This run uses the ASAP7 PDK with modified .lib files. The gates' delay, capacitance and power values were changed, so the results differ from those of the original ASAP7. The other PDK files (.lef, .gds, wire RC) are unchanged.

==> config.mk <==
export PLATFORM = asap7
export DESIGN_NAME = muldiv_seq_flat
export DESIGN_NICKNAME = d
export VERILOG_FILES = /design/src/rtl/muldiv_seq_pkg.sv /design/src/rtl/muldiv_seq_if.sv /design/src/rtl/muldiv_seq_step.sv /design/src/rtl/muldiv_seq.sv /design/src/flat_wrapper.sv
export SDC_FILE = /design/constraint.sdc
export NUM_CORES = 1
export LEC_CHECK = 0
export ABC_AREA = 1
export BUFFER_PORTS_ARGS = -buffer_cell BUFx2_ASAP7_75t_R
export CAP_MARGIN = 20
export CORE_ASPECT_RATIO = 1.75
export CORE_UTILIZATION = 50
export CORNER = WC
export DETAILED_ROUTE_END_ITERATION = 7
export PLACE_DENSITY = 0.69
export RECOVER_POWER = 100
export SLEW_MARGIN = 20
export SYNTH_ARGS = -nofsm -noshare
export SYNTH_HDL_FRONTEND = slang
export SYNTH_HIERARCHICAL = 1
export SYNTH_MINIMUM_KEEP_SIZE = 0
export SYNTH_SLANG_ARGS = --single-unit
export WC_NLDM_LIB_FILES = /design/modified/asap7sc7p5t_AO_RVT_SS_nldm_211120.lib /design/modified/asap7sc7p5t_INVBUF_RVT_SS_nldm_220122.lib /design/modified/asap7sc7p5t_OA_RVT_SS_nldm_211120.lib /design/modified/asap7sc7p5t_SIMPLE_RVT_SS_nldm_211120.lib /design/modified/asap7sc7p5t_SEQ_RVT_SS_nldm_220123.lib
==> constraint.sdc <==
# times in ps, capacitances in fF
create_clock -name clk_i -period 1535 [get_ports clk_i]
set_input_delay 76.75 -clock clk_i [delete_from_list [all_inputs] [get_ports clk_i]]
set_output_delay 76.75 -clock clk_i [all_outputs]
set_load 1 [all_outputs]
==> src/rtl/muldiv_seq_pkg.sv <==
// Shared op codes, FSM encodings and widths for the iterative
// multiply/divide sequencer.
package muldiv_seq_pkg;

    localparam int MD_CNT_W = 6;

    typedef enum logic [1:0] {
        MD_MUL  = 2'd0,
        MD_MULH = 2'd1,
        MD_DIV  = 2'd2,
        MD_REM  = 2'd3
    } md_op_e;

    typedef enum logic [1:0] {
        MDS_IDLE = 2'd0,
        MDS_CALC = 2'd1,
        MDS_FIX  = 2'd2,
        MDS_DONE = 2'd3
    } md_state_e;

endpackage

==> src/rtl/muldiv_seq_if.sv <==
// Request/response bundle between the EX stage and the mul/div
// sequencer.
interface muldiv_seq_if #(
    parameter int XLEN = 32
);
    import muldiv_seq_pkg::*;

    logic            start_i;
    md_op_e          op_i;
    logic [XLEN-1:0] rs1_i;
    logic [XLEN-1:0] rs2_i;
    logic            flush_i;
    logic            busy_o;
    logic            done_o;
    logic [XLEN-1:0] result_o;

    modport master (
        output start_i, op_i, rs1_i, rs2_i, flush_i,
        input  busy_o, done_o, result_o
    );

    modport slave (
        input  start_i, op_i, rs1_i, rs2_i, flush_i,
        output busy_o, done_o, result_o
    );

endinterface

==> src/rtl/muldiv_seq_step.sv <==
// One combinational iteration: shift-add multiply or restoring
// divide over a shared 2*XLEN accumulator.
module muldiv_step #(
    parameter int XLEN = 32
) (
    input  logic              is_div,
    input  logic [2*XLEN-1:0] acc,
    input  logic [XLEN-1:0]   opnd,
    output logic [2*XLEN-1:0] acc_nxt,
    output logic              q_bit
);

    localparam int W2 = 2 * XLEN;

    logic [XLEN:0] sum;
    logic [XLEN:0] rem_sh;
    logic [XLEN:0] diff;

    always_comb begin
        sum    = {1'b0, acc[W2-1:XLEN]}
               + (acc[0] ? {1'b0, opnd} : '0);
        rem_sh = acc[W2-1:XLEN-1];
        diff   = rem_sh - {1'b0, opnd};
        q_bit  = 1'b0;
        acc_nxt = {sum, acc[XLEN-1:1]};
        if (is_div) begin
            q_bit = ~diff[XLEN];
            // quotient slot is left open; the caller inserts q_bit
            acc_nxt = {(q_bit ? diff[XLEN-1:0]
                              : rem_sh[XLEN-1:0]),
                       acc[XLEN-2:0], 1'b0};
        end
    end

endmodule

==> src/rtl/muldiv_seq.sv <==
// Iterative signed MUL/MULH/DIV/REM sequencer that stalls EX
// through busy_o until the result is ready.
module muldiv_seq #(
    parameter int XLEN = 32
) (
    input  logic         clk_i,
    input  logic         rst_i,
    muldiv_seq_if.slave  md
);
    import muldiv_seq_pkg::*;

    localparam int W2 = 2 * XLEN;

    md_state_e             state_q;
    md_state_e             state_d;
    md_op_e                op_q;
    logic                  s1_q;
    logic                  s2_q;
    logic [XLEN-1:0]       opnd_q;
    logic [W2-1:0]         acc_q;
    logic [MD_CNT_W-1:0]   cnt_q;
    logic [XLEN-1:0]       result_q;

    logic                  accept;
    logic                  div0;
    logic                  last;
    logic [XLEN-1:0]       mag1;
    logic [XLEN-1:0]       mag2;
    logic [W2-1:0]         step_acc;
    logic [W2-1:0]         acc_d;
    logic                  q_bit;
    logic [W2-1:0]         prod;
    logic [XLEN-1:0]       quo;
    logic [XLEN-1:0]       rem;
    logic [XLEN-1:0]       fix_res;

    assign mag1 = md.rs1_i[XLEN-1] ? -md.rs1_i : md.rs1_i;
    assign mag2 = md.rs2_i[XLEN-1] ? -md.rs2_i : md.rs2_i;

    assign accept = (state_q == MDS_IDLE)
                  && md.start_i && !md.flush_i;
    assign div0   = md.op_i[1] && (md.rs2_i == '0);
    assign last   = (cnt_q == MD_CNT_W'(XLEN - 1));

    muldiv_step #(
        .XLEN (XLEN)
    ) u_step (
        .is_div  (op_q[1]),
        .acc     (acc_q),
        .opnd    (opnd_q),
        .acc_nxt (step_acc),
        .q_bit   (q_bit)
    );

    assign acc_d = {step_acc[W2-1:1], step_acc[0] | q_bit};

    always_ff @(posedge clk_i or negedge rst_i) begin
        if (!rst_i) begin
            state_q <= MDS_IDLE;
        end else begin
            state_q <= state_d;
        end
    end

    always_comb begin
        state_d = state_q;
        unique case (state_q)
            MDS_IDLE: begin
                if (accept) begin
                    state_d = div0 ? MDS_DONE : MDS_CALC;
                end
            end
            MDS_CALC: begin
                if (md.flush_i) begin
                    state_d = MDS_IDLE;
                end else if (last) begin
                    state_d = MDS_FIX;
                end
            end
            MDS_FIX: begin
                state_d = md.flush_i ? MDS_IDLE : MDS_DONE;
            end
            MDS_DONE: begin
                state_d = MDS_IDLE;
            end
            default: state_d = MDS_IDLE;
        endcase
    end

    // Sign fix-up from the magnitude results held in acc_q
    always_comb begin
        prod    = (s1_q ^ s2_q) ? -acc_q : acc_q;
        quo     = (s1_q ^ s2_q) ? -acc_q[XLEN-1:0]
                                : acc_q[XLEN-1:0];
        rem     = s1_q ? -acc_q[W2-1:XLEN]
                       : acc_q[W2-1:XLEN];
        fix_res = prod[XLEN-1:0];
        unique case (1'b1)
            (op_q == MD_MUL):  fix_res = prod[XLEN-1:0];
            (op_q == MD_MULH): fix_res = prod[W2-1:XLEN];
            (op_q == MD_DIV):  fix_res = quo;
            (op_q == MD_REM):  fix_res = rem;
            default:           fix_res = prod[XLEN-1:0];
        endcase
    end

    always_ff @(posedge clk_i or negedge rst_i) begin
        if (!rst_i) begin
            op_q     <= MD_MUL;
            s1_q     <= 1'b0;
            s2_q     <= 1'b0;
            opnd_q   <= '0;
            acc_q    <= '0;
            cnt_q    <= '0;
            result_q <= '0;
        end else begin
            unique case (state_q)
                MDS_IDLE: begin
                    if (accept) begin
                        op_q  <= md.op_i;
                        s1_q  <= md.rs1_i[XLEN-1];
                        s2_q  <= md.rs2_i[XLEN-1];
                        cnt_q <= '0;
                        if (md.op_i[1]) begin
                            opnd_q <= mag2;
                            acc_q  <= {{XLEN{1'b0}}, mag1};
                        end else begin
                            opnd_q <= mag1;
                            acc_q  <= {{XLEN{1'b0}}, mag2};
                        end
                        if (div0) begin
                            result_q <= (md.op_i == MD_DIV)
                                      ? '1 : md.rs1_i;
                        end
                    end
                end
                MDS_CALC: begin
                    acc_q <= acc_d;
                    cnt_q <= cnt_q + MD_CNT_W'(1);
                end
                MDS_FIX: begin
                    if (!md.flush_i) begin
                        result_q <= fix_res;
                    end
                end
                default: ;
            endcase
        end
    end

    assign md.busy_o   = accept
                       || (state_q == MDS_CALC)
                       || (state_q == MDS_FIX);
    assign md.done_o   = (state_q == MDS_DONE);
    assign md.result_o = result_q;

endmodule

==> src/flat_wrapper.sv <==
// flat-port wrapper written by rule: the top's interface ports become plain ports
module muldiv_seq_flat import muldiv_seq_pkg::*;
#(
    parameter int XLEN = 32
)
  (clk_i, rst_i, md_start_i, md_op_i, md_rs1_i, md_rs2_i, md_flush_i, md_busy_o, md_done_o, md_result_o);
  muldiv_seq_if #(.XLEN(XLEN)) md_i ();
  input  logic clk_i;
  input  logic rst_i;
  input wire logic [$bits(md_i.start_i)-1:0] md_start_i;
  input wire logic [$bits(md_i.op_i)-1:0] md_op_i;
  input wire logic [$bits(md_i.rs1_i)-1:0] md_rs1_i;
  input wire logic [$bits(md_i.rs2_i)-1:0] md_rs2_i;
  input wire logic [$bits(md_i.flush_i)-1:0] md_flush_i;
  output wire logic [$bits(md_i.busy_o)-1:0] md_busy_o;
  output wire logic [$bits(md_i.done_o)-1:0] md_done_o;
  output wire logic [$bits(md_i.result_o)-1:0] md_result_o;
  assign md_i.start_i = md_start_i;
  assign md_i.op_i = md_op_i;
  assign md_i.rs1_i = md_rs1_i;
  assign md_i.rs2_i = md_rs2_i;
  assign md_i.flush_i = md_flush_i;
  assign md_busy_o = md_i.busy_o;
  assign md_done_o = md_i.done_o;
  assign md_result_o = md_i.result_o;
  muldiv_seq #(.XLEN(XLEN)) u_core (.clk_i(clk_i), .rst_i(rst_i), .md(md_i));
endmodule
==> asap7_excerpts/config.mk <==
# Some lines of asap7/config.mk
# A value set with ?= is a default, which the design's own settings replace.
export DONT_USE_CELLS          = *x1p*_ASAP7* *xp*_ASAP7*
export DONT_USE_CELLS          += SDF* ICG*
export IO_PLACER_H             ?= M4
export IO_PLACER_V             ?= M5
export PLACE_DENSITY ?= 0.60
export MIN_ROUTING_LAYER       ?= M2
export MIN_CLK_ROUTING_LAYER   ?= M4
export MAX_ROUTING_LAYER       ?= M7
==> asap7_excerpts/tech.lef <==
# Some lines of asap7/lef/asap7_tech_1x_201209.lef
LAYER M1
  TYPE ROUTING ;
  DIRECTION VERTICAL ;
  PITCH 0.036 ;
  WIDTH 0.018 ;
END M1
LAYER M2
  TYPE ROUTING ;
  DIRECTION HORIZONTAL ;
  WIDTH 0.018 ;
  PITCH 0.045 0.036 ;
END M2
LAYER M3
  TYPE ROUTING ;
  DIRECTION VERTICAL ;
  PITCH 0.036 ;
  WIDTH 0.018 ;
END M3
LAYER M4
  TYPE ROUTING ;
  DIRECTION HORIZONTAL ;
  PITCH 0.048 ;
  WIDTH 0.024 ;
END M4
LAYER M5
  TYPE ROUTING ;
  DIRECTION VERTICAL ;
  PITCH 0.048 ;
  WIDTH 0.024 ;
END M5
LAYER M6
  TYPE ROUTING ;
  DIRECTION HORIZONTAL ;
  PITCH 0.064 ;
  WIDTH 0.032 ;
END M6
LAYER M7
  TYPE ROUTING ;
  DIRECTION VERTICAL ;
  PITCH 0.064 ;
  WIDTH 0.032 ;
  TYPE ROUTING ;
  DIRECTION VERTICAL ;
END M7
# Some lines of asap7/lef/asap7sc7p5t_28_R_1x_220121a.lef
SITE asap7sc7p5t
  CLASS CORE ;
  SIZE 0.054 BY 0.270 ;
END asap7sc7p5t
==> asap7_excerpts/setRC.tcl <==
# Some lines of asap7/setRC.tcl
# kohm/um and fF/um, for estimates until the routed wires are extracted.
set_layer_rc -layer M2 -resistance 4.62311E-02 -capacitance 1.84542E-01
set_layer_rc -layer M3 -resistance 3.63251E-02 -capacitance 1.53955E-01
set_layer_rc -layer M4 -resistance 2.03083E-02 -capacitance 1.89434E-01
set_layer_rc -layer M5 -resistance 1.93005E-02 -capacitance 1.71593E-01
set_layer_rc -layer M6 -resistance 1.18619E-02 -capacitance 1.76146E-01
set_layer_rc -layer M7 -resistance 1.25311E-02 -capacitance 1.47030E-01
set_wire_rc -signal -resistance 3.23151E-02 -capacitance 1.73323E-01
set_wire_rc -clock -resistance 5.13971E-02 -capacitance 1.44549E-01
==> asap7_excerpts/modified/cells.lib <==
/* Modified .lib (not the original ASAP7 values) */
/* An excerpt, not the whole library; the values are the modified ones that the flow read. It holds,
   for a selection of cell families, the type with the most total area after synthesis (run 1). Some
   cells of the worst setup path after layout (run 1) are included. Some of that path's arcs have
   their delay table, with only the index points near the path's slews and loads. Of an arc's
   conditions, only those that set its delay on the path are kept. The other tables are samples, cut
   to their first index points. Units and nominal conditions, the same in each file, are given once.
   Everything else is left out. */
/* /design/modified/asap7sc7p5t_AO_RVT_SS_nldm_211120.lib (modified) */
library (asap7sc7p5t_AO_RVT_SS_nldm_211120) {
  delay_model : table_lookup;
  capacitive_load_unit (1,ff);
  leakage_power_unit : "1pW";
  time_unit : "1ps";
  voltage_unit : "1V";
  nom_voltage : 0.63;
  lu_table_template (delay_template_7x7_x1) {
    variable_1 : input_net_transition;
    variable_2 : total_output_net_capacitance;
  }
  power_lut_template (power_template_7x7_x1) {
    variable_1 : input_transition_time;
    variable_2 : total_output_net_capacitance;
  }
  cell (AO21x1_ASAP7_75t_R) {
    area : 0.08748;
    pin (Y) {
      direction : output;
      function : "(A1 * A2) + (B)";
      timing () {
        related_pin : "B";
        timing_sense : positive_unate;
        timing_type : combinational;
        when : "(!A1 * A2)";
        cell_fall (delay_template_7x7_x1) {
          index_1 ("40, 80, 160, 320");
          index_2 ("0.72, 1.44");
          values ( \
            "61.3915, 68.5765", \
            "71.9203, 79.6261", \
            "87.0652, 95.174", \
            "108.102, 116.996" \
          );
        }
      }
    }
    pin (A1) {
      direction : input;
      capacitance : 0.421895;
    }
    pin (A2) {
      direction : input;
      capacitance : 0.433167;
    }
    pin (B) {
      direction : input;
      capacitance : 0.433896;
    }
  }
  cell (AOI21x1_ASAP7_75t_R) {
    area : 0.11664;
    leakage_power () {
      value : 1899.21;
    }
    pin (Y) {
      direction : output;
      function : "(!A1 * !B) + (!A2 * !B)";
      internal_power () {
        related_pin : "B";
        when : "(!A1 * !A2)";
        rise_power (power_template_7x7_x1) {
          index_1 ("5, 10, 20");
          index_2 ("0.36, 0.72");
          values ( \
            "0.266867, 0.270135", \
            "0.262268, 0.264001", \
            "0.25696, 0.258666" \
          );
        }
      }
    }
    pin (A1) {
      direction : input;
      capacitance : 0.844149;
    }
    pin (A2) {
      direction : input;
      capacitance : 0.725989;
    }
    pin (B) {
      direction : input;
      capacitance : 0.874407;
    }
  }
}
/* /design/modified/asap7sc7p5t_INVBUF_RVT_SS_nldm_220122.lib (modified) */
library (asap7sc7p5t_INVBUF_RVT_SS_nldm_211120) {
  lu_table_template (delay_template_7x7_x1) {
    variable_1 : input_net_transition;
    variable_2 : total_output_net_capacitance;
  }
  cell (BUFx2_ASAP7_75t_R) {
    area : 0.0729;
    leakage_power () {
      value : 1753.89;
    }
    pin (Y) {
      direction : output;
      function : "A";
    }
    pin (A) {
      direction : input;
      capacitance : 0.552085;
    }
  }
  cell (BUFx6f_ASAP7_75t_R) {
    area : 0.1458;
    pin (Y) {
      direction : output;
      function : "A";
      timing () {
        related_pin : "A";
        timing_sense : positive_unate;
        timing_type : combinational;
        cell_rise (delay_template_7x7_x1) {
          index_1 ("80, 160, 320");
          index_2 ("11.52, 23.04, 46.08");
          values ( \
            "84.9204, 105.438, 145.718", \
            "106.842, 127.425, 167.622", \
            "136.789, 157.623, 197.495" \
          );
        }
      }
    }
    pin (A) {
      direction : input;
      capacitance : 1.21997;
    }
  }
  cell (INVx1_ASAP7_75t_R) {
    area : 0.04374;
    leakage_power () {
      value : 1159.74;
    }
    pin (Y) {
      direction : output;
      function : "!A";
      timing () {
        related_pin : "A";
        timing_sense : negative_unate;
        timing_type : combinational;
        cell_rise (delay_template_7x7_x1) {
          index_1 ("10, 20, 40, 80, 160, 320");
          index_2 ("0.72, 1.44, 2.88, 5.76, 11.52, 23.04");
          values ( \
            "18.8459, 26.4444, 41.3627, 71.002, 130.23, 248.698", \
            "24.4881, 32.2464, 47.1981, 76.8025, 136.022, 254.567", \
            "32.47, 43.1902, 59.4183, 89.1083, 148.148, 266.26", \
            "43.0351, 57.9624, 80.3776, 113.567, 172.79, 290.529", \
            "56.3664, 77.0562, 108.377, 154.915, 221.93, 340.087", \
            "73.2895, 101.757, 144.267, 209.815, 303.29, 438.384" \
          );
        }
      }
    }
    pin (A) {
      direction : input;
      capacitance : 0.439862;
    }
  }
}
/* /design/modified/asap7sc7p5t_OA_RVT_SS_nldm_211120.lib (modified) */
library (asap7sc7p5t_OA_RVT_SS_nldm_211120) {
  lu_table_template (delay_template_7x7_x1) {
    variable_1 : input_net_transition;
    variable_2 : total_output_net_capacitance;
  }
  cell (OAI21x1_ASAP7_75t_R) {
    area : 0.11664;
    leakage_power () {
      value : 2691.99;
    }
    pin (Y) {
      direction : output;
      function : "(!A1 * !A2) + (!B)";
      timing () {
        related_pin : "B";
        timing_sense : negative_unate;
        timing_type : combinational;
        when : "(!A1 * A2)";
        cell_rise (delay_template_7x7_x1) {
          index_1 ("80, 160");
          index_2 ("0.72, 1.44");
          values ( \
            "37.6206, 47.4395", \
            "49.2308, 62.4199" \
          );
        }
      }
    }
    pin (A1) {
      direction : input;
      capacitance : 0.822592;
    }
    pin (A2) {
      direction : input;
      capacitance : 0.699494;
    }
    pin (B) {
      direction : input;
      capacitance : 0.934048;
    }
  }
}
/* /design/modified/asap7sc7p5t_SIMPLE_RVT_SS_nldm_211120.lib (modified) */
library (asap7sc7p5t_SIMPLE_RVT_SS_nldm_211120) {
  lu_table_template (delay_template_7x7_x1) {
    variable_1 : input_net_transition;
    variable_2 : total_output_net_capacitance;
  }
  power_lut_template (power_template_7x7_x1) {
    variable_1 : input_transition_time;
    variable_2 : total_output_net_capacitance;
  }
  cell (AND2x2_ASAP7_75t_R) {
    area : 0.08748;
    leakage_power () {
      value : 2168.12;
    }
    pin (Y) {
      direction : output;
      function : "(A * B)";
      timing () {
        related_pin : "A";
        timing_sense : positive_unate;
        timing_type : combinational;
        cell_rise (delay_template_7x7_x1) {
          index_1 ("5, 10, 20");
          index_2 ("1.44, 2.88, 5.76");
          values ( \
            "52.9801, 63.6032, 82.3137", \
            "55.6499, 66.2678, 84.9913", \
            "60.5545, 71.1393, 89.8571" \
          );
        }
      }
    }
    pin (A) {
      direction : input;
      capacitance : 0.425121;
    }
    pin (B) {
      direction : input;
      capacitance : 0.465869;
    }
  }
  cell (MAJx2_ASAP7_75t_R) {
    area : 0.13122;
    leakage_power () {
      value : 3605.47;
    }
    pin (Y) {
      direction : output;
      function : "(A * B) + (A * C) + (B * C)";
      timing () {
        related_pin : "A";
        timing_sense : positive_unate;
        timing_type : combinational;
        cell_rise (delay_template_7x7_x1) {
          index_1 ("5, 10, 20");
          index_2 ("1.44, 2.88");
          values ( \
            "33.2955, 39.4795", \
            "34.8972, 41.0639", \
            "38.2541, 44.4073" \
          );
        }
      }
    }
    pin (A) {
      direction : input;
      capacitance : 0.561439;
    }
    pin (B) {
      direction : input;
      capacitance : 1.05669;
    }
    pin (C) {
      direction : input;
      capacitance : 0.891447;
    }
  }
  cell (NAND2x1_ASAP7_75t_R) {
    area : 0.08748;
    leakage_power () {
      value : 1438.06;
    }
    pin (Y) {
      direction : output;
      function : "(!A) + (!B)";
      timing () {
        related_pin : "B";
        timing_sense : negative_unate;
        timing_type : combinational;
        cell_fall (delay_template_7x7_x1) {
          index_1 ("80, 160, 320");
          index_2 ("0.72, 1.44, 2.88");
          values ( \
            "40.8294, 53.3387, 73.1897", \
            "51.3549, 68.8376, 96.1005", \
            "62.7165, 86.5511, 124.454" \
          );
        }
      }
    }
    pin (A) {
      direction : input;
      capacitance : 0.924899;
    }
    pin (B) {
      direction : input;
      capacitance : 0.924444;
    }
  }
  cell (NOR2x1_ASAP7_75t_R) {
    area : 0.08748;
    leakage_power () {
      value : 2137;
    }
    pin (Y) {
      direction : output;
      function : "(!A * !B)";
      timing () {
        related_pin : "A";
        timing_sense : negative_unate;
        timing_type : combinational;
        cell_fall (delay_template_7x7_x1) {
          index_1 ("20, 40, 80, 160");
          index_2 ("1.44, 2.88, 5.76, 11.52, 23.04");
          values ( \
            "29.354, 39.2724, 58.8709, 97.7725, 175.073", \
            "39.3994, 49.9847, 69.3119, 108.267, 185.534", \
            "54.0442, 68.3829, 91.0757, 129.753, 206.642", \
            "75.0721, 95.2402, 126.035, 172.891, 251.097" \
          );
        }
      }
      internal_power () {
        related_pin : "B";
        rise_power (power_template_7x7_x1) {
          index_1 ("5, 10, 20");
          index_2 ("0.72, 1.44");
          values ( \
            "0.291873, 0.29612", \
            "0.284047, 0.289142", \
            "0.277734, 0.281879" \
          );
        }
      }
    }
    pin (A) {
      direction : input;
      capacitance : 0.893195;
    }
    pin (B) {
      direction : input;
      capacitance : 0.907871;
    }
  }
  cell (OR3x1_ASAP7_75t_R) {
    area : 0.08748;
    leakage_power () {
      value : 2295.32;
    }
    pin (Y) {
      direction : output;
      function : "(A) + (B) + (C)";
      timing () {
        related_pin : "A";
        timing_sense : positive_unate;
        timing_type : combinational;
        cell_rise (delay_template_7x7_x1) {
          index_1 ("5, 10, 20");
          index_2 ("0.72, 1.44, 2.88");
          values ( \
            "21.3684, 26.7817, 37.1549", \
            "23.3056, 28.7456, 39.1676", \
            "27.1688, 32.5799, 42.8835" \
          );
        }
      }
    }
    pin (A) {
      direction : input;
      capacitance : 0.477786;
    }
    pin (B) {
      direction : input;
      capacitance : 0.444486;
    }
    pin (C) {
      direction : input;
      capacitance : 0.444939;
    }
  }
  cell (TIEHIx1_ASAP7_75t_R) {
    area : 0.04374;
    leakage_power () {
      value : 1.23009;
    }
    pin (H) {
      direction : output;
      function : "1";
    }
  }
  cell (XOR2x2_ASAP7_75t_R) {
    area : 0.16038;
    leakage_power () {
      value : 6550.14;
    }
    pin (Y) {
      direction : output;
      function : "(A * !B) + (!A * B)";
      timing () {
        related_pin : "A";
        timing_sense : positive_unate;
        timing_type : combinational;
        when : "!B";
        cell_rise (delay_template_7x7_x1) {
          index_1 ("5, 10, 20");
          index_2 ("1.44, 2.88, 5.76");
          values ( \
            "58.9618, 69.86, 88.6375", \
            "61.5617, 72.4365, 91.2007", \
            "66.0403, 76.9148, 95.6488" \
          );
        }
      }
    }
    pin (A) {
      direction : input;
      capacitance : 0.652386;
    }
    pin (B) {
      direction : input;
      capacitance : 0.69389;
    }
  }
}
/* /design/modified/asap7sc7p5t_SEQ_RVT_SS_nldm_220123.lib (modified) */
library (asap7sc7p5t_SEQ_RVT_SS_nldm_220123) {
  lu_table_template (delay_template_7x7) {
    variable_1 : input_net_transition;
    variable_2 : total_output_net_capacitance;
  }
  power_lut_template (passive_power_template_7x1) {
    variable_1 : input_transition_time;
  }
  cell (DFFASRHQNx1_ASAP7_75t_R) {
    area : 0.37908;
    leakage_power () {
      value : 3964.35;
    }
    pin (QN) {
      direction : output;
      function : "IQN";
      timing () {
        related_pin : "CLK";
        timing_sense : non_unate;
        timing_type : rising_edge;
        cell_fall (delay_template_7x7) {
          index_1 ("20, 40, 80");
          index_2 ("2.88, 5.76");
          values ( \
            "179.47, 213.164", \
            "190.809, 224.48", \
            "208.936, 242.641" \
          );
        }
      }
    }
    pin (CLK) {
      direction : input;
      capacitance : 0.373225;
      internal_power () {
        when : "(!D * !RESETN * !SETN * !QN)";
        rise_power (passive_power_template_7x1) {
          index_1 ("5, 10, 20");
          values ( \
            "0.350242, 0.347648, 0.34354" \
          );
        }
      }
    }
    pin (D) {
      direction : input;
      capacitance : 0.453917;
    }
    pin (RESETN) {
      direction : input;
      capacitance : 0.605461;
    }
    pin (SETN) {
      direction : input;
      capacitance : 0.882713;
    }
    ff (IQN,IQNN) {
      clear : "!SETN";
      clocked_on : "CLK";
      next_state : "!D";
      preset : "!RESETN";
    }
  }
}
# results with the modified .lib
Word level (Yosys, flattened, before mapping)
Cells that the tools add are included.
Storage, ports and cells
  output and inout port bits: 34
  bits in registers: 140
  bits of input ports: 70
  word-level logic and storage cells: 72
Cells by class
  bitwise logic cells: 3
  add/subtract/negate cells: 8
  reductions and logical operators: 14
  eq/ne operators: 12
  muxes and demuxes: 27
Operator list (number)
  2-to-1 mux 32 bit: 12
  2-to-1 mux 64 bit: 3
  negation 32 bit: 4
  case mux 64 bit (2 select lines): 1
  case mux 32 bit (3 select lines): 1
  negation 64 bit: 1
  case mux 32 bit (2 select lines): 1
  adder 32 x 33 -> 33 bit: 1
  subtractor 33 x 32 -> 33 bit: 1
  zero test 32 bit: 1
  case mux 6 bit (2 select lines): 1
  == test 2 bit (second input constant): 5
  2-to-1 mux 2 bit: 5
  case mux 2 bit (4 select lines): 1
  adder 6 x 1 -> 6 bit (second input constant): 1
  == test 6 x 5 -> 1 bit (second input constant): 1
  2-to-1 mux 6 bit: 1
  AND reduction 2 bit: 3
  == test 2 x 1 -> 1 bit (second input constant): 2
  != test 2 x 1 -> 1 bit (second input constant): 2
  AND reduction 4 bit: 1
  nonzero test 2 bit: 2
  logical AND 1 bit: 3
  != test 3 x 2 -> 1 bit (second input constant): 1
  other kinds (8): 9

Depth between registers and ports, before layout
Gate-level depths: netlist (run 1).
  depth in word-level cells: 5
  depth in mapped cells: 20
  depth with buffers taken out: 17

Hierarchy
The synthesis (run 1) kept the hierarchy.
Modules (own cells, without submodules)
  muldiv_seq: area an instance 210.783 µm², instances 1, cells each 1836, sequential area each 53.071 µm²
  muldiv_step: area an instance 115.794 µm², instances 1, cells each 1200, sequential area each 0.000 µm²

Worst setup path after synthesis (run 1)
Ideal clock, no wire load.
  path type: flip-flop to flip-flop
  start: reg u_core.acc_q[0]
  end: reg u_core.acc_q[63]
  library setup time: 57.9 ps
  buffers on the path: 4
  arrival time: 1227.4 ps
  period minus slack after synthesis: 1285.3 ps
  required time: 1477.1 ps
  cell stages (with the launch flop): 21
  setup slack: 249.7 ps
  path through: DFFASRHQNx1 INVx1 BUFx12f INVx8 BUFx12f BUFx12f NOR3x1 INVx1 FAx1 AOI211x1 NOR2x1 INVx1 NOR3x1 NOR2x1 INVx2 NAND2x1 AOI21x1 OAI21x1 OAI21x1 AO32x1 BUFx2
Between the ends
  cells in the longest elaborated chain, start to end: 4
Ends and longest elaborated chain
  from (decl): line muldiv_seq.sv:20  | logic [W2-1:0] acc_q;
  from (signal assigned): line muldiv_seq.sv:126  | acc_q <= {{XLEN{1'b0}}, mag1};
  from (signal assigned): line muldiv_seq.sv:129  | acc_q <= {{XLEN{1'b0}}, mag2};
  2-to-1 mux 32 bit: line muldiv_seq_step.sv:21  | + (acc[0] ? {1'b0, opnd} : '0);
  adder 32 x 33 -> 33 bit: line muldiv_seq_step.sv:21
  2-to-1 mux 64 bit: line muldiv_seq_step.sv:26  | if (is_div) begin
  named net u_core.step_acc[63]: line muldiv_seq.sv:29  | logic [W2-1:0] step_acc;
  case mux 64 bit (2 select lines): line muldiv_seq.sv:117  | unique case (state_q)
The timed path passes the listed nets, and every way through them passes these cells.
A chain may end at the register's enable or synchronous reset.

Final worst setup path (run 1)
  start: reg u_core.state_q[1]
  end: reg u_core.result_q[24], in the netlist u_core/md.result_o[24]
Between the ends
  cells in the longest elaborated chain, start to end: 5
  elaborated cells between the ends (all ways): 10
  those cells by class: 4 x eq/ne; 1 x mux; 5 x reduce/logical
Ends and longest elaborated chain
  from (decl): line muldiv_seq.sv:14  | md_state_e state_q;
  from (signal assigned): line muldiv_seq.sv:61  | state_q <= state_d;
  zero test 2 bit: line muldiv_seq.sv:40, muldiv_seq.sv:117
  logical AND 1 bit (2 in series): line muldiv_seq.sv:41  | && md.start_i && !md.flush_i;
  != test 2 x 1 -> 1 bit (no line)
  AND reduction 4 bit (no line)
  to (signal assigned): line muldiv_seq.sv:132  | result_q <= (md.op_i == MD_DIV)
  to (signal assigned): line muldiv_seq.sv:143  | result_q <= fix_res;
  to (decl): line muldiv_seq.sv:22  | logic [XLEN-1:0] result_q;
Parallel ways exist; a longest one is shown, timed or not.

The excerpt's cells in the synthesized netlist (run 1)
Cells by type
  DFFASRHQNx1: number 140, area 53.071 µm²
  AOI21x1: number 346, area 40.357 µm²
  NOR2x1: number 414, area 36.217 µm²
  OAI21x1: number 277, area 32.309 µm²
  NAND2x1: number 226, area 19.770 µm²
  INVx1: number 416, area 18.196 µm²
  OR3x1: number 191, area 16.709 µm²
  AO21x1: number 171, area 14.959 µm²
  BUFx2: number 183, area 13.341 µm²
  XOR2x2: number 78, area 12.510 µm²
  AND2x2: number 75, area 6.561 µm²
  MAJx2: number 29, area 3.805 µm²
  BUFx6f: number 6, area 0.875 µm²
  TIEHIx1: number 1, area 0.044 µm²
  other types (27): number 483, area 57.853 µm²
  total: number 3036, area 326.577 µm²

Slew, load and delay along the final worst setup path (run 1)
With extracted wires. A load is pins plus wire; the timer also models wire resistance, so a delay can differ from the table's value at that load.
Start of the path
  path type: flip-flop to flip-flop
  clock arrival at the launching flip-flop: 217.2 ps
Arcs
  DFFASRHQNx1: pins CLK to QN, edges rise to fall, input wire delay 0.0 ps, input transition 30.8 ps, fanout 6, output load 5.29 fF, arc delay 213.5 ps, arrival at the output 430.7 ps
  INVx1: pins A to Y, edges fall to rise, input wire delay 0.3 ps, input transition 140.0 ps, fanout 2, output load 2.22 fF, arc delay 88.0 ps, arrival at the output 519.0 ps
  NOR2x1: pins A to Y, edges rise to fall, input wire delay 0.2 ps, input transition 111.0 ps, fanout 8, output load 8.85 fF, arc delay 125.2 ps, arrival at the output 644.4 ps
  INVx1: pins A to Y, edges fall to rise, input wire delay 0.7 ps, input transition 162.3 ps, fanout 3, output load 2.42 fF, arc delay 98.7 ps, arrival at the output 743.8 ps
  NOR2x1: pins A to Y, edges rise to fall, input wire delay 0.1 ps, input transition 124.8 ps, fanout 6, output load 5.32 fF, arc delay 106.1 ps, arrival at the output 850.1 ps
  AO21x1: pins B to Y, edges fall to fall, input wire delay 0.3 ps, input transition 118.1 ps, fanout 2, output load 1.06 fF, arc delay 82.8 ps, arrival at the output 933.2 ps
  INVx1: pins A to Y, edges fall to rise, input wire delay 0.1 ps, input transition 32.7 ps, fanout 1, output load 1.18 fF, arc delay 35.6 ps, arrival at the output 968.9 ps
  NOR2x1: pins A to Y, edges rise to fall, input wire delay 0.2 ps, input transition 42.1 ps, fanout 7, output load 8.19 fF, arc delay 86.1 ps, arrival at the output 1055.2 ps
  INVx1: pins A to Y, edges fall to rise, input wire delay 0.5 ps, input transition 144.1 ps, fanout 12, output load 12.57 fF, arc delay 221.4 ps, arrival at the output 1277.0 ps
  BUFx6f: pins A to Y, edges rise to rise, input wire delay 0.6 ps, input transition 330.7 ps, fanout 41, output load 38.53 fF, arc delay 159.2 ps, arrival at the output 1436.9 ps
  NAND2x1: pins B to Y, edges rise to fall, input wire delay 53.8 ps, input transition 244.3 ps, fanout 1, output load 1.18 fF, arc delay 70.7 ps, arrival at the output 1561.4 ps
  OAI21x1: pins B to Y, edges fall to rise, input wire delay 0.1 ps, input transition 100.0 ps, fanout 1, output load 0.60 fF, arc delay 38.7 ps, arrival at the output 1600.3 ps
At the end point
  arrival time: 1600.4 ps
  required time: 1691.0 ps
  setup slack: 90.7 ps

# results with the modified .lib
==> impl_results.md, run 1 <==
- Layout cell share with drive strength beyond 1: 22.2%
- WP data required: 1691 ps
- Chip Height: 35.8 um
- Leakage: 4.60 uW
- Root buf cell: BUFx8
- Pin count of the biggest net entering global routing: between 60 and 70
- First-pass GRT wire length: 14300 um
- # clock sinks: between 100 and 150
- Diode count: 0
- Antenna-violating nets left: 0
- H-tree Lvls: 4
- Post-layout util: 54.0%
- Max Clk Rate: just under 700 MHz
- CP Capture Type: flop
- Post-route setup TNS: 0 ps
- Pwr dens: roughly 4500 nW/um2
- Layout fillers: 3609
- Average via count per standard cell: 7.83
- Yosys warns: 34
- Setup WS pre-CTS: 176 ps
- CTS tree: built
- Post-route non-filler standard cell count: 3508
- Worst hold path type: in -> reg
- Power Total: 1560 uW
- Endpoints failing hold: 0
- RePlAce Congestion: 0.667
- Violated checks: max-slew violations
- Ports: 104
- Max-Cap Viols: 0
- Syn Inst Count: 3036
- Inst Count DP: around 3.4k
- Clock Path Buffers: 3
- Critical Path AT: between 1500 and 2000 ps
- Worst-path clk slew: 31 ps
- Overall Global Routing Usage: 15.3%
- Post-synth top area share: 16.3%
- Max VDD drop: 1.43 mV
- Count of pins over their slew limit: 192
- Yosys reg bits: 140
- Worst setup path start: u_core/state_q[1]
- Rel. slew slack: -115%
- Reg2reg path depth: 11
- Final Worst Setup Slack: 90.7 ps
- Detailed Route WL: just under 10000 um
- Post-DP HPWL: between 8000 and 9000 um
- # DRC: 0
- Yosys cell types: 41
- Status: finished with violations
- Initial DRC count: 480
- Port bufs: just over 100
- Unrepaired setup endpoints after global routing: no
- Worst Path Max Fanout: 41
- Post-route minimum period: ~1400 ps
- Clock Skews: 17.4 ps
- Gr ovfl total: 0
- Crit start category: flop
- Final Cycle Share: 94.1%
- Fin nets: 3326
- Avg Inst Size Synth: 0.108 um2
- Total CTS buffers: 25
- Initial core utilization: 50.6%
- Vias: 27.5k
- Clk Latency, worst-skew pair: 222 ps
- Row count: 124
- Worst Tran Pin Value: 687 ps
- FF-to-FF Start: u_core/state_q[1]
- First-pass DRT Iterations: 4
- R2R Setup Slk: 91 ps
- R2r endpoint: u_core/md.result_o[24]
- Vias in the first global route: around 26k
- Core area: 645 um2
- Avg WL per Cell: 2.79 um
- Critical path class: reg -> reg
- Setup violations, final: 0
- Cell area after synthesis: 327 um2
- CP endpoint: u_core/md.result_o[24]
- Die Area: 763 um2
- Synth-to-Final Area Change: 6.71%
- Die Wd: 21.3 um
- Post-synthesis sequential area ratio: 16.3%
- Synth area leader: DFFASRHQNx1
- Largest cells by area after synthesis: DFFASRHQNx1 (16%), AOI21x1 (12%), NOR2x1 (11%), OAI21x1 (9.9%), NAND2x1 (6.1%)
==> power by group <==
part           switching [uW]  internal, uW  leakage (uW)  total [uW]
combinational             623           567          4.18        1190
sequential               38.7           221         0.309         260
clock                    33.8          66.9         0.113         101
total                     696           855          4.60        1560
==> layout by cell type (no fill, tap or decap), drive strengths merged, types with 10 or more instances in the layout <==
cell	count
OAI21	277
AOI21	346
NOR3	58
AO221	16
OR4	30
AND2	75
OR3	191
AND3	37
DFFASRHQN	140
XOR2	79
NOR2	439
MAJ	29
OR2	83
OA21	49
INV	458
AOI211	10
XNOR2	15
BUF	294
OAI22	10
AO32	37
TIEHI	140
AO21	171
NAND2	252
==> cell type report <==
type                       count  area [um2]  area share [%]
clock buffer                  26        5.66            1.62
clock inverter                 7       0.365           0.105
inverter                     451        20.7            5.93
multi-input combinational   2228         235            67.3
sequential                   140        53.1            15.2
tap                          248        7.23            2.08
tie                          140        6.12            1.76
timing repair buffer         268        20.8            5.97
==> synthesized netlist by cell type, drive strengths merged <==
cell type	n
AOI211	10
OR4	30
NAND2	252
NOR3	58
DFFASRHQN	140
NAND3	7
TIEHI	1
OR2	83
AOI21	346
OA22	2
AOI22	4
BUF	216
OA211	4
FA	2
NOR2	439
OAI21	277
AND2	75
OAI22	10
OR3	191
AO32	37
OA21	49
AO22	5
MAJ	29
AO21	171
INV	451
AND3	37
AO221	16
XNOR2	15
XOR2	79
==> sequential cells by signal, indices dropped and copies added (netlist names) <==
signal	flops
u_core/md.result_o	32
u_core/cnt_q	6
u_core/op_q	2
u_core/acc_q	64
u_core/state_q	2
u_core/s2_q	1
u_core/s1_q	1
u_core/opnd_q	32
==> kinds of logic (layout without fill, tap and decap cells) <==
family	count (synthesis)	in the layout	share of synthesized area [%]
adder cells (fa/ha/maj)	31	31	1.29
flip-flops	140	140	16.3
XOR/XNOR	94	94	4.62
AND/OR/NAND/NOR	1172	1172	34.0
AO/OA/AOI/OAI	931	931	32.0
other	1	140	0.0134
buffers and inverters	667	752	11.8
==> per-layer routing <==
metal | wire length, um | track usage [%]
M7 | 11 | 0.160
M6 | 0 | 0
M5 | 963 | 9.50
M4 | 594 | 1.55
M3 | 5580 | 37.3
M2 | 2650 | 25.3
==> how the worst min path moves through the flow <==
stage,from,endpoint,slack (ps),cells after the start
final,md_rs2_i[17],u_core/acc_q[17],8,5
after global routing,md_rs1_i[21],u_core/opnd_q[21],4,4
after CTS,md_rs2_i[6],u_core/opnd_q[6],0.08,3
after detailed placement,rst_i,u_core/md.result_o[7],112,1
after global placement,rst_i,u_core/md.result_o[7],113,1
after floorplan,rst_i,u_core/acc_q[0],30,0
==> worst max-delay path, cell delays in order (launching register included) <==
cell and delay, ps:
DFFASRHQNx1 213, INVx1 88, NOR2x1 125, INVx1 99
NOR2x1 106, AO21x1 83, INVx1 36, NOR2x1 86
INVx1 221, BUFx6f 159, NAND2x1 71, OAI21x1 39
==> what timing repair did <==
| item | CTS | global route |
|---|---|---|
| hold buffers | 91 | 0 |
| setup buffers | 0 | 0 |
| endpoints found under the hold margin | 145 | 0 |
==> metrics by stage <==
| stage | instance area (um2) | hold WS (ps) |
|---|---|---|
| 5_1_grt | 348 | 3.62 |
| 3_5_place_dp | 335 | 112 |
| 3_3_place_gp | 334 | 113 |
| 2_1_floorplan | 333 | 30.4 |
| 6_report | 348 | 8.09 |
| 4_1_cts | 348 | 0.0825 |
Power figures use the tool's default switching activity.
==> run 2, diff against run 1 <==
Settings changed: REMOVE_ABC_BUFFERS set to 1.
# results with the modified .lib
==> run 2 against run 1 <==
  * The run still ends with max-slew violations unresolved
  * Die area did not move
  * Non-clock buffer count did not move
  * Worst setup slack better by 37 ps
  * Critical path type unchanged
  * Critical path depth increased by 3
  * Clock power rose by 17%
  * Worst hold slack better by 4.7 ps
  * Via count grew 0.41%
  * Count of clock-buffer cells in the layout down 4
  * Highest routed layer unchanged
==> impl_results.md, run 2 (same netlist as run 1, synthesis figures left out) <==
- Clock Skews: 19.2 ps
- Hold EP: u_core/opnd_q[16]
- Critical Path AT: approximately 1600 ps
- Vias in the first global route: 25.3k
- Clk Latency, worst-skew pair: approximately 210 ps
- Most frequent cells in the layout: NOR2x1 (416), INVx1 (409), AOI21x1 (346), OAI21x1 (277), BUFx2 (238)
- Worst-path clk slew: approximately 34 ps
- Total CTS buffers: 17
- Status: finished with violations
- CP Capture Type: flop
- Number of flip-flops under the largest register name: 64
- Most common cell on crit path: OAI21x1
- Ports: approximately 100
- Rel. slew slack: -83.4%
- Critical path class: reg -> reg
- RePlAce Congestion: 0.660
- CP cell instances: INVx1 -> XOR2x2 -> NOR2x2 -> NAND2x1 -> NOR2x1 -> NOR2x1 -> OAI21x1 -> INVx1 -> AOI21x1 -> NOR2x2 -> BUFx5 -> OAI21x1 -> OAI21x1 -> AO32x1
- R2r endpoint: u_core/acc_q[63]
- Antenna-violating nets left: 0
- Clock Path Buffers: 2
- Reg2reg path depth: 14
- Post-DP HPWL: 8270 um
- Synth-to-Final Area Change: 7.02%
- Setup WS pre-CTS: 210 ps
- Core area: between 600 and 700 um2
- Crit start category: flop
- Overall Global Routing Usage: ~15%
- WP data required: 1684 ps
- FF-to-FF Start: u_core/acc_q[53]
- Setup violations, final: 0
- First-pass DRT Iterations: 4
- Max Clk Rate: approximately 710 MHz
- Initial core utilization: a little over 50%
- Pwr dens: 4520 nW/um2
- CTS tree: built
- Final Cycle Share: 91.6%
- Leakage: 4.64 uW
- Pin count of the biggest net entering global routing: 70
- Post-route minimum period: 1407 ps
- Die Wd: 21.3 um
- Average via count per standard cell: 7.86
- Initial DRC count: 410
- Post-route non-filler standard cell count: roughly 3.5k
- Violated checks: max-slew violations
- Worst Tran Pin Value: 587 ps
- Max VDD drop: 1.64 mV
- Gr ovfl total: 0
- # clock sinks: 140
- CP max stage delay: between 150 and 200 ps
- Inst Count DP: 3376
- First-pass GRT wire length: 14300 um
- Count of pins over their slew limit: 234
- Reg with most FFs: u_core/acc_q
- Row count: 124
- Layout cell share with drive strength beyond 1: 22.2%
- Chip Height: 35.8 um
- Most common cell after layout, fill and taps aside: NOR2x1
- Crit-path slowest cell: DFFASRHQNx1
- Unrepaired setup endpoints after global routing: no
- Port bufs: 103
- Die Area: 763 um2
- Max-Cap Viols: 0
- Root buf cell: BUFx8
- Hold-critical path depth: 5
- Fin nets: roughly 3.3k
- Detailed Route WL: 9740 um
- Vias: around 28k
- Hold Startpoint: md_rs2_i[16]
- Diode count: 0
- Endpoints failing hold: 0
- Worst Path Max Fanout: 18
- R2R Setup Slk: ~130 ps
- Worst setup path start: u_core/acc_q[53]
- H-tree Lvls: 4
- # DRC: 0
- Final Worst Setup Slack: 128 ps
- Avg WL per Cell: around 2.8 um
- Worst hold path type: in -> reg
[run 2: cell count changes in the layout (fill, tap and decap cells not counted), moves of 4 or more]
cell	change
BUFx2	-5
INVx5	+5
INVx1	-4
BUFx4f	+4
BUFx16f	+8
BUFx8	-16
[run 2: worst max-delay path by stage]
stage / end / cells after the start
floorplan: u_core/acc_q[40] / 6
CTS: u_core/acc_q[55] / 16
finish: u_core/acc_q[63] / 14
global route: u_core/acc_q[63] / 14
global placement: u_core/acc_q[63] / 16
detailed placement: u_core/acc_q[53] / 14
[run 2: repair_timing]
action	CTS	global route
endpoints found under the hold margin	131	3
setup buffers	0	0
hold buffers	86	1
[run 2: stage by stage]
step / area (um2) / hold slack [ps] / TNS (ps) / power (uW) / utilization, %
2_1_floorplan: 314 / 30.4 / -25544 / 1300 / -
3_3_place_gp: 335 / 95.8 / 0 / 1420 / 51.9
3_5_place_dp: 336 / 94.0 / 0 / 1430 / 52.0
4_1_cts: 349 / 0.605 / 0 / 1560 / 54.1
5_1_grt: 349 / 6.97 / 0 / 1620 / 54.1
6_report: 349 / 12.8 / 0 / 1580 / 54.1
[run 2: final cells by class]
type,instances,area (um2)
clock inverters,9,0.758
clock buffers,22,6.04
tie cells,140,6.12
inverters,451,20.7
flip-flops and latches,140,53.1
fillers,3594,296
multi-input cells,2228,235
well taps,248,7.23
repair buffers,268,21.1
[run 2: report_power, final]
part | switching [uW] | internal [uW]
logic | 623 | 576
clock network | 38.3 | 79.1
registers | 38.0 | 221
total | 699 | 876
[run 2: per-layer routing]
layer | part of all wire [%] | wire length (um) | global-route usage (%) | vias to the layer above
M7 | 0.13 | 13 | 0.168 | -
M6 | 0 | 0 | 0 | 2
M5 | 8.7 | 844 | 8.87 | 2
M4 | 6.5 | 635 | 1.69 | 339
M3 | 58 | 5600 | 37.3 | 1747
M2 | 27 | 2650 | 25.6 | 15300
M1 | - | - | - | 10200
[run 2: worst max-delay path: cells and delay by family (launching register included)]
| family | cells | cell delay (ps) |
|---|---|---|
| XOR/XNOR | 1 | 167 |
| buffers and inverters | 3 | 311 |
| flip-flops | 1 | 200 |
| AND/OR/NAND/NOR | 5 | 335 |
| AO/OA/AOI/OAI | 5 | 320 |
==> run 3, diff against run 2 <==
Settings changed: PLACE_DENSITY 0.69 to 0.81.
# results with the modified .lib
==> run 3 against run 2 <==
  * The run still ends with max-slew violations unresolved
  * Clock power down 14%
  * Fmax down 0.55%
  * Wire length down 4.0%
  * First-iteration DRC count up 27%
  * Count of clock-buffer cells in the layout up 4
  * Sequential share of layout area about the same
  * Total power down 2.2%
  * Flip-flop and latch count unchanged
  * Non-clock buffer count up 2
==> impl_results.md, run 3 (same netlist as run 1, synthesis figures left out) <==
- # DRC: 0
- Post-route setup TNS: 0 ps
- Chip Height: 35.8 um
- Cell family with most CP delay: simple AND/OR/NAND/NOR gates
- CP max stage delay: 203 ps
- Worst hold path type: in -> reg
- FF-to-FF Start: u_core/acc_q[48]
- Crit-path slowest cell: DFFASRHQNx1
- Hold Startpoint: md_rs2_i[23]
- Number of flip-flops under the largest register name: 64
- Synth-to-Final Area Change: 6.75%
- Hold_ws: 10.8 ps
- Detailed Route WL: 9360 um
- Final Worst Setup Slack: around 120 ps
- Post-DP HPWL: 7890 um
- # clock sinks: 140
- Post-CTS setup buffers: 0
- Die Area: 763 um2
- Critical path class: reg -> reg
- WL M4: 732 um
- Reg with most FFs: u_core/acc_q
- Status: finished with violations
- Worst Path Max Fanout: 19
- Rel. slew slack: -124%
- Hold EP: u_core/acc_q[23]
- Antenna-violating nets left: 0
- Final Cycle Share: 92.2%
- Overall Global Routing Usage: about 15%
- Total CTS buffers: 25
- Count of pins over their slew limit: about 210
- H-tree Lvls: 4
- Fin nets: 3328
- Core area: 645 um2
- Most frequent cells in the layout: NOR2x1 (416), INVx1 (412), AOI21x1 (346), OAI21x1 (277), BUFx2 (249)
- Layout cell share with drive strength beyond 1: 22.3%
- CTS tree: built
- Max layer used: M7
- Most common cell after layout, fill and taps aside: NOR2x1
- R2R Setup Slk: ~120 ps
- First-pass DRT Iterations: 5
- Average via count per standard cell: 7.84
- Initial DRC count: 522
- Root buf cell: BUFx8
- Setup WS pre-CTS: about 220 ps
- Hold-critical path depth: 5
- Row count: 124
- Worst Tran Pin Value: 717 ps
- Pwr dens: 4430 nW/um2
- Vias: ~28k
- Clock Skews: 17.1 ps
- Max VDD drop: 1.56 mV
- Unrepaired setup endpoints after global routing: no
- Leakage: roughly 4.6 uW
- R2r endpoint: u_core/acc_q[0]
- Max-Cap Viols: 0
- Initial core utilization: about half
- Diode count: 0
- Vias in the first global route: 25.3k
- Pin count of the biggest net entering global routing: 72
- Endpoints failing hold: 0
- Clk Latency, worst-skew pair: 222 ps
- Buf/Inv on CP: 4
- CP cell instances: INVx1 -> INVx2 -> NOR2x1 -> OR2x2 -> NOR2x2 -> NAND2x1 -> NOR2x2 -> NAND2x2 -> INVx1 -> OAI21x1 -> AOI21x1 -> OR2x2 -> BUFx2 -> NOR2x1 -> OR3x1 -> OA211x2
- Gr ovfl total: 0
- Worst setup path start: u_core/acc_q[48]
- CP Capture Type: flop
- Worst-path clk slew: 31 ps
- Reg2reg path depth: 16
- Port bufs: 103
- Ports: 104
- Multi-input gate area: 235 um2
- WP data required: 1740 ps
- First-pass GRT wire length: 13800 um
- DRT M2 WL: between 2000 and 2500 um
- Register area: 53.1 um2
- Crit start category: flop
- Post-route minimum period: 1415 ps
- Max Clk Rate: 707 MHz
- Violated checks: max-slew violations
- Setup violations, final: 0
- Critical Path AT: 1619 ps
- RePlAce Congestion: 0.735
- M3 WL post-DR: 5350 um
- Clock Path Buffers: 3
- Avg WL per Cell: 2.67 um
- Layout fillers: approximately 3.3k
- Die Wd: 21.3 um
run 3: tightest hold or removal path, delay by kind of cell:
family	cells	cell delay (ps)
AO/OA/AOI/OAI	3	104
buffers and inverters	1	51
AND/OR/NAND/NOR	1	34
run 3: timing repair:
action,in CTS,in global routing
hold buffers,101,0
hold endpoints to repair,156,0
endpoints found under the setup margin,0,0
run 3: worst max-delay path by stage:
stage | cells after the start | end | slack, ps
final | 16 | u_core/acc_q[0] | 120
after global routing | 16 | u_core/acc_q[37] | 77
after global placement | 16 | u_core/acc_q[44] | 235
after detailed placement | 16 | u_core/acc_q[43] | 219
after floorplan | 6 | u_core/acc_q[40] | -463
after CTS | 16 | u_core/acc_q[44] | 206
run 3: cell type report:
class / count / share of cell area, %
sequential: 140 / 15.2
tap: 248 / 2.07
tie: 140 / 1.76
multi-input combinational: 2228 / 67.3
timing repair buffer: 270 / 5.97
inverter: 451 / 5.95
clock inverter: 7 / 0.105
clock buffer: 26 / 1.62
run 3: routing by layer:
layer	up-vias	track usage, %
M1	10200	-
M2	14800	23.4
M3	2058	35.4
M4	401	1.58
M5	29	8.96
M6	26	0.0164
M7	-	1.40
run 3: power by group:
group	switching [uW]	internal (uW)	total, uW	leakage (uW)
registers	38.7	221	260	0.309
clock network	33.7	67.0	101	0.113
logic	617	563	1180	4.18
total	690	851	1550	4.61
run 3: metrics by stage:
stage / cells / utilization [%] / total power, uW / cell area (um2)
floorplan: 2959 / - / 1300 / 314
global placement: 3373 / 51.9 / 1410 / 335
detailed placement: 3374 / 52.0 / 1420 / 335
CTS: 3508 / 54.1 / 1520 / 349
global route: 3510 / 54.0 / 1580 / 349
finish: 3510 / 54.0 / 1550 / 349
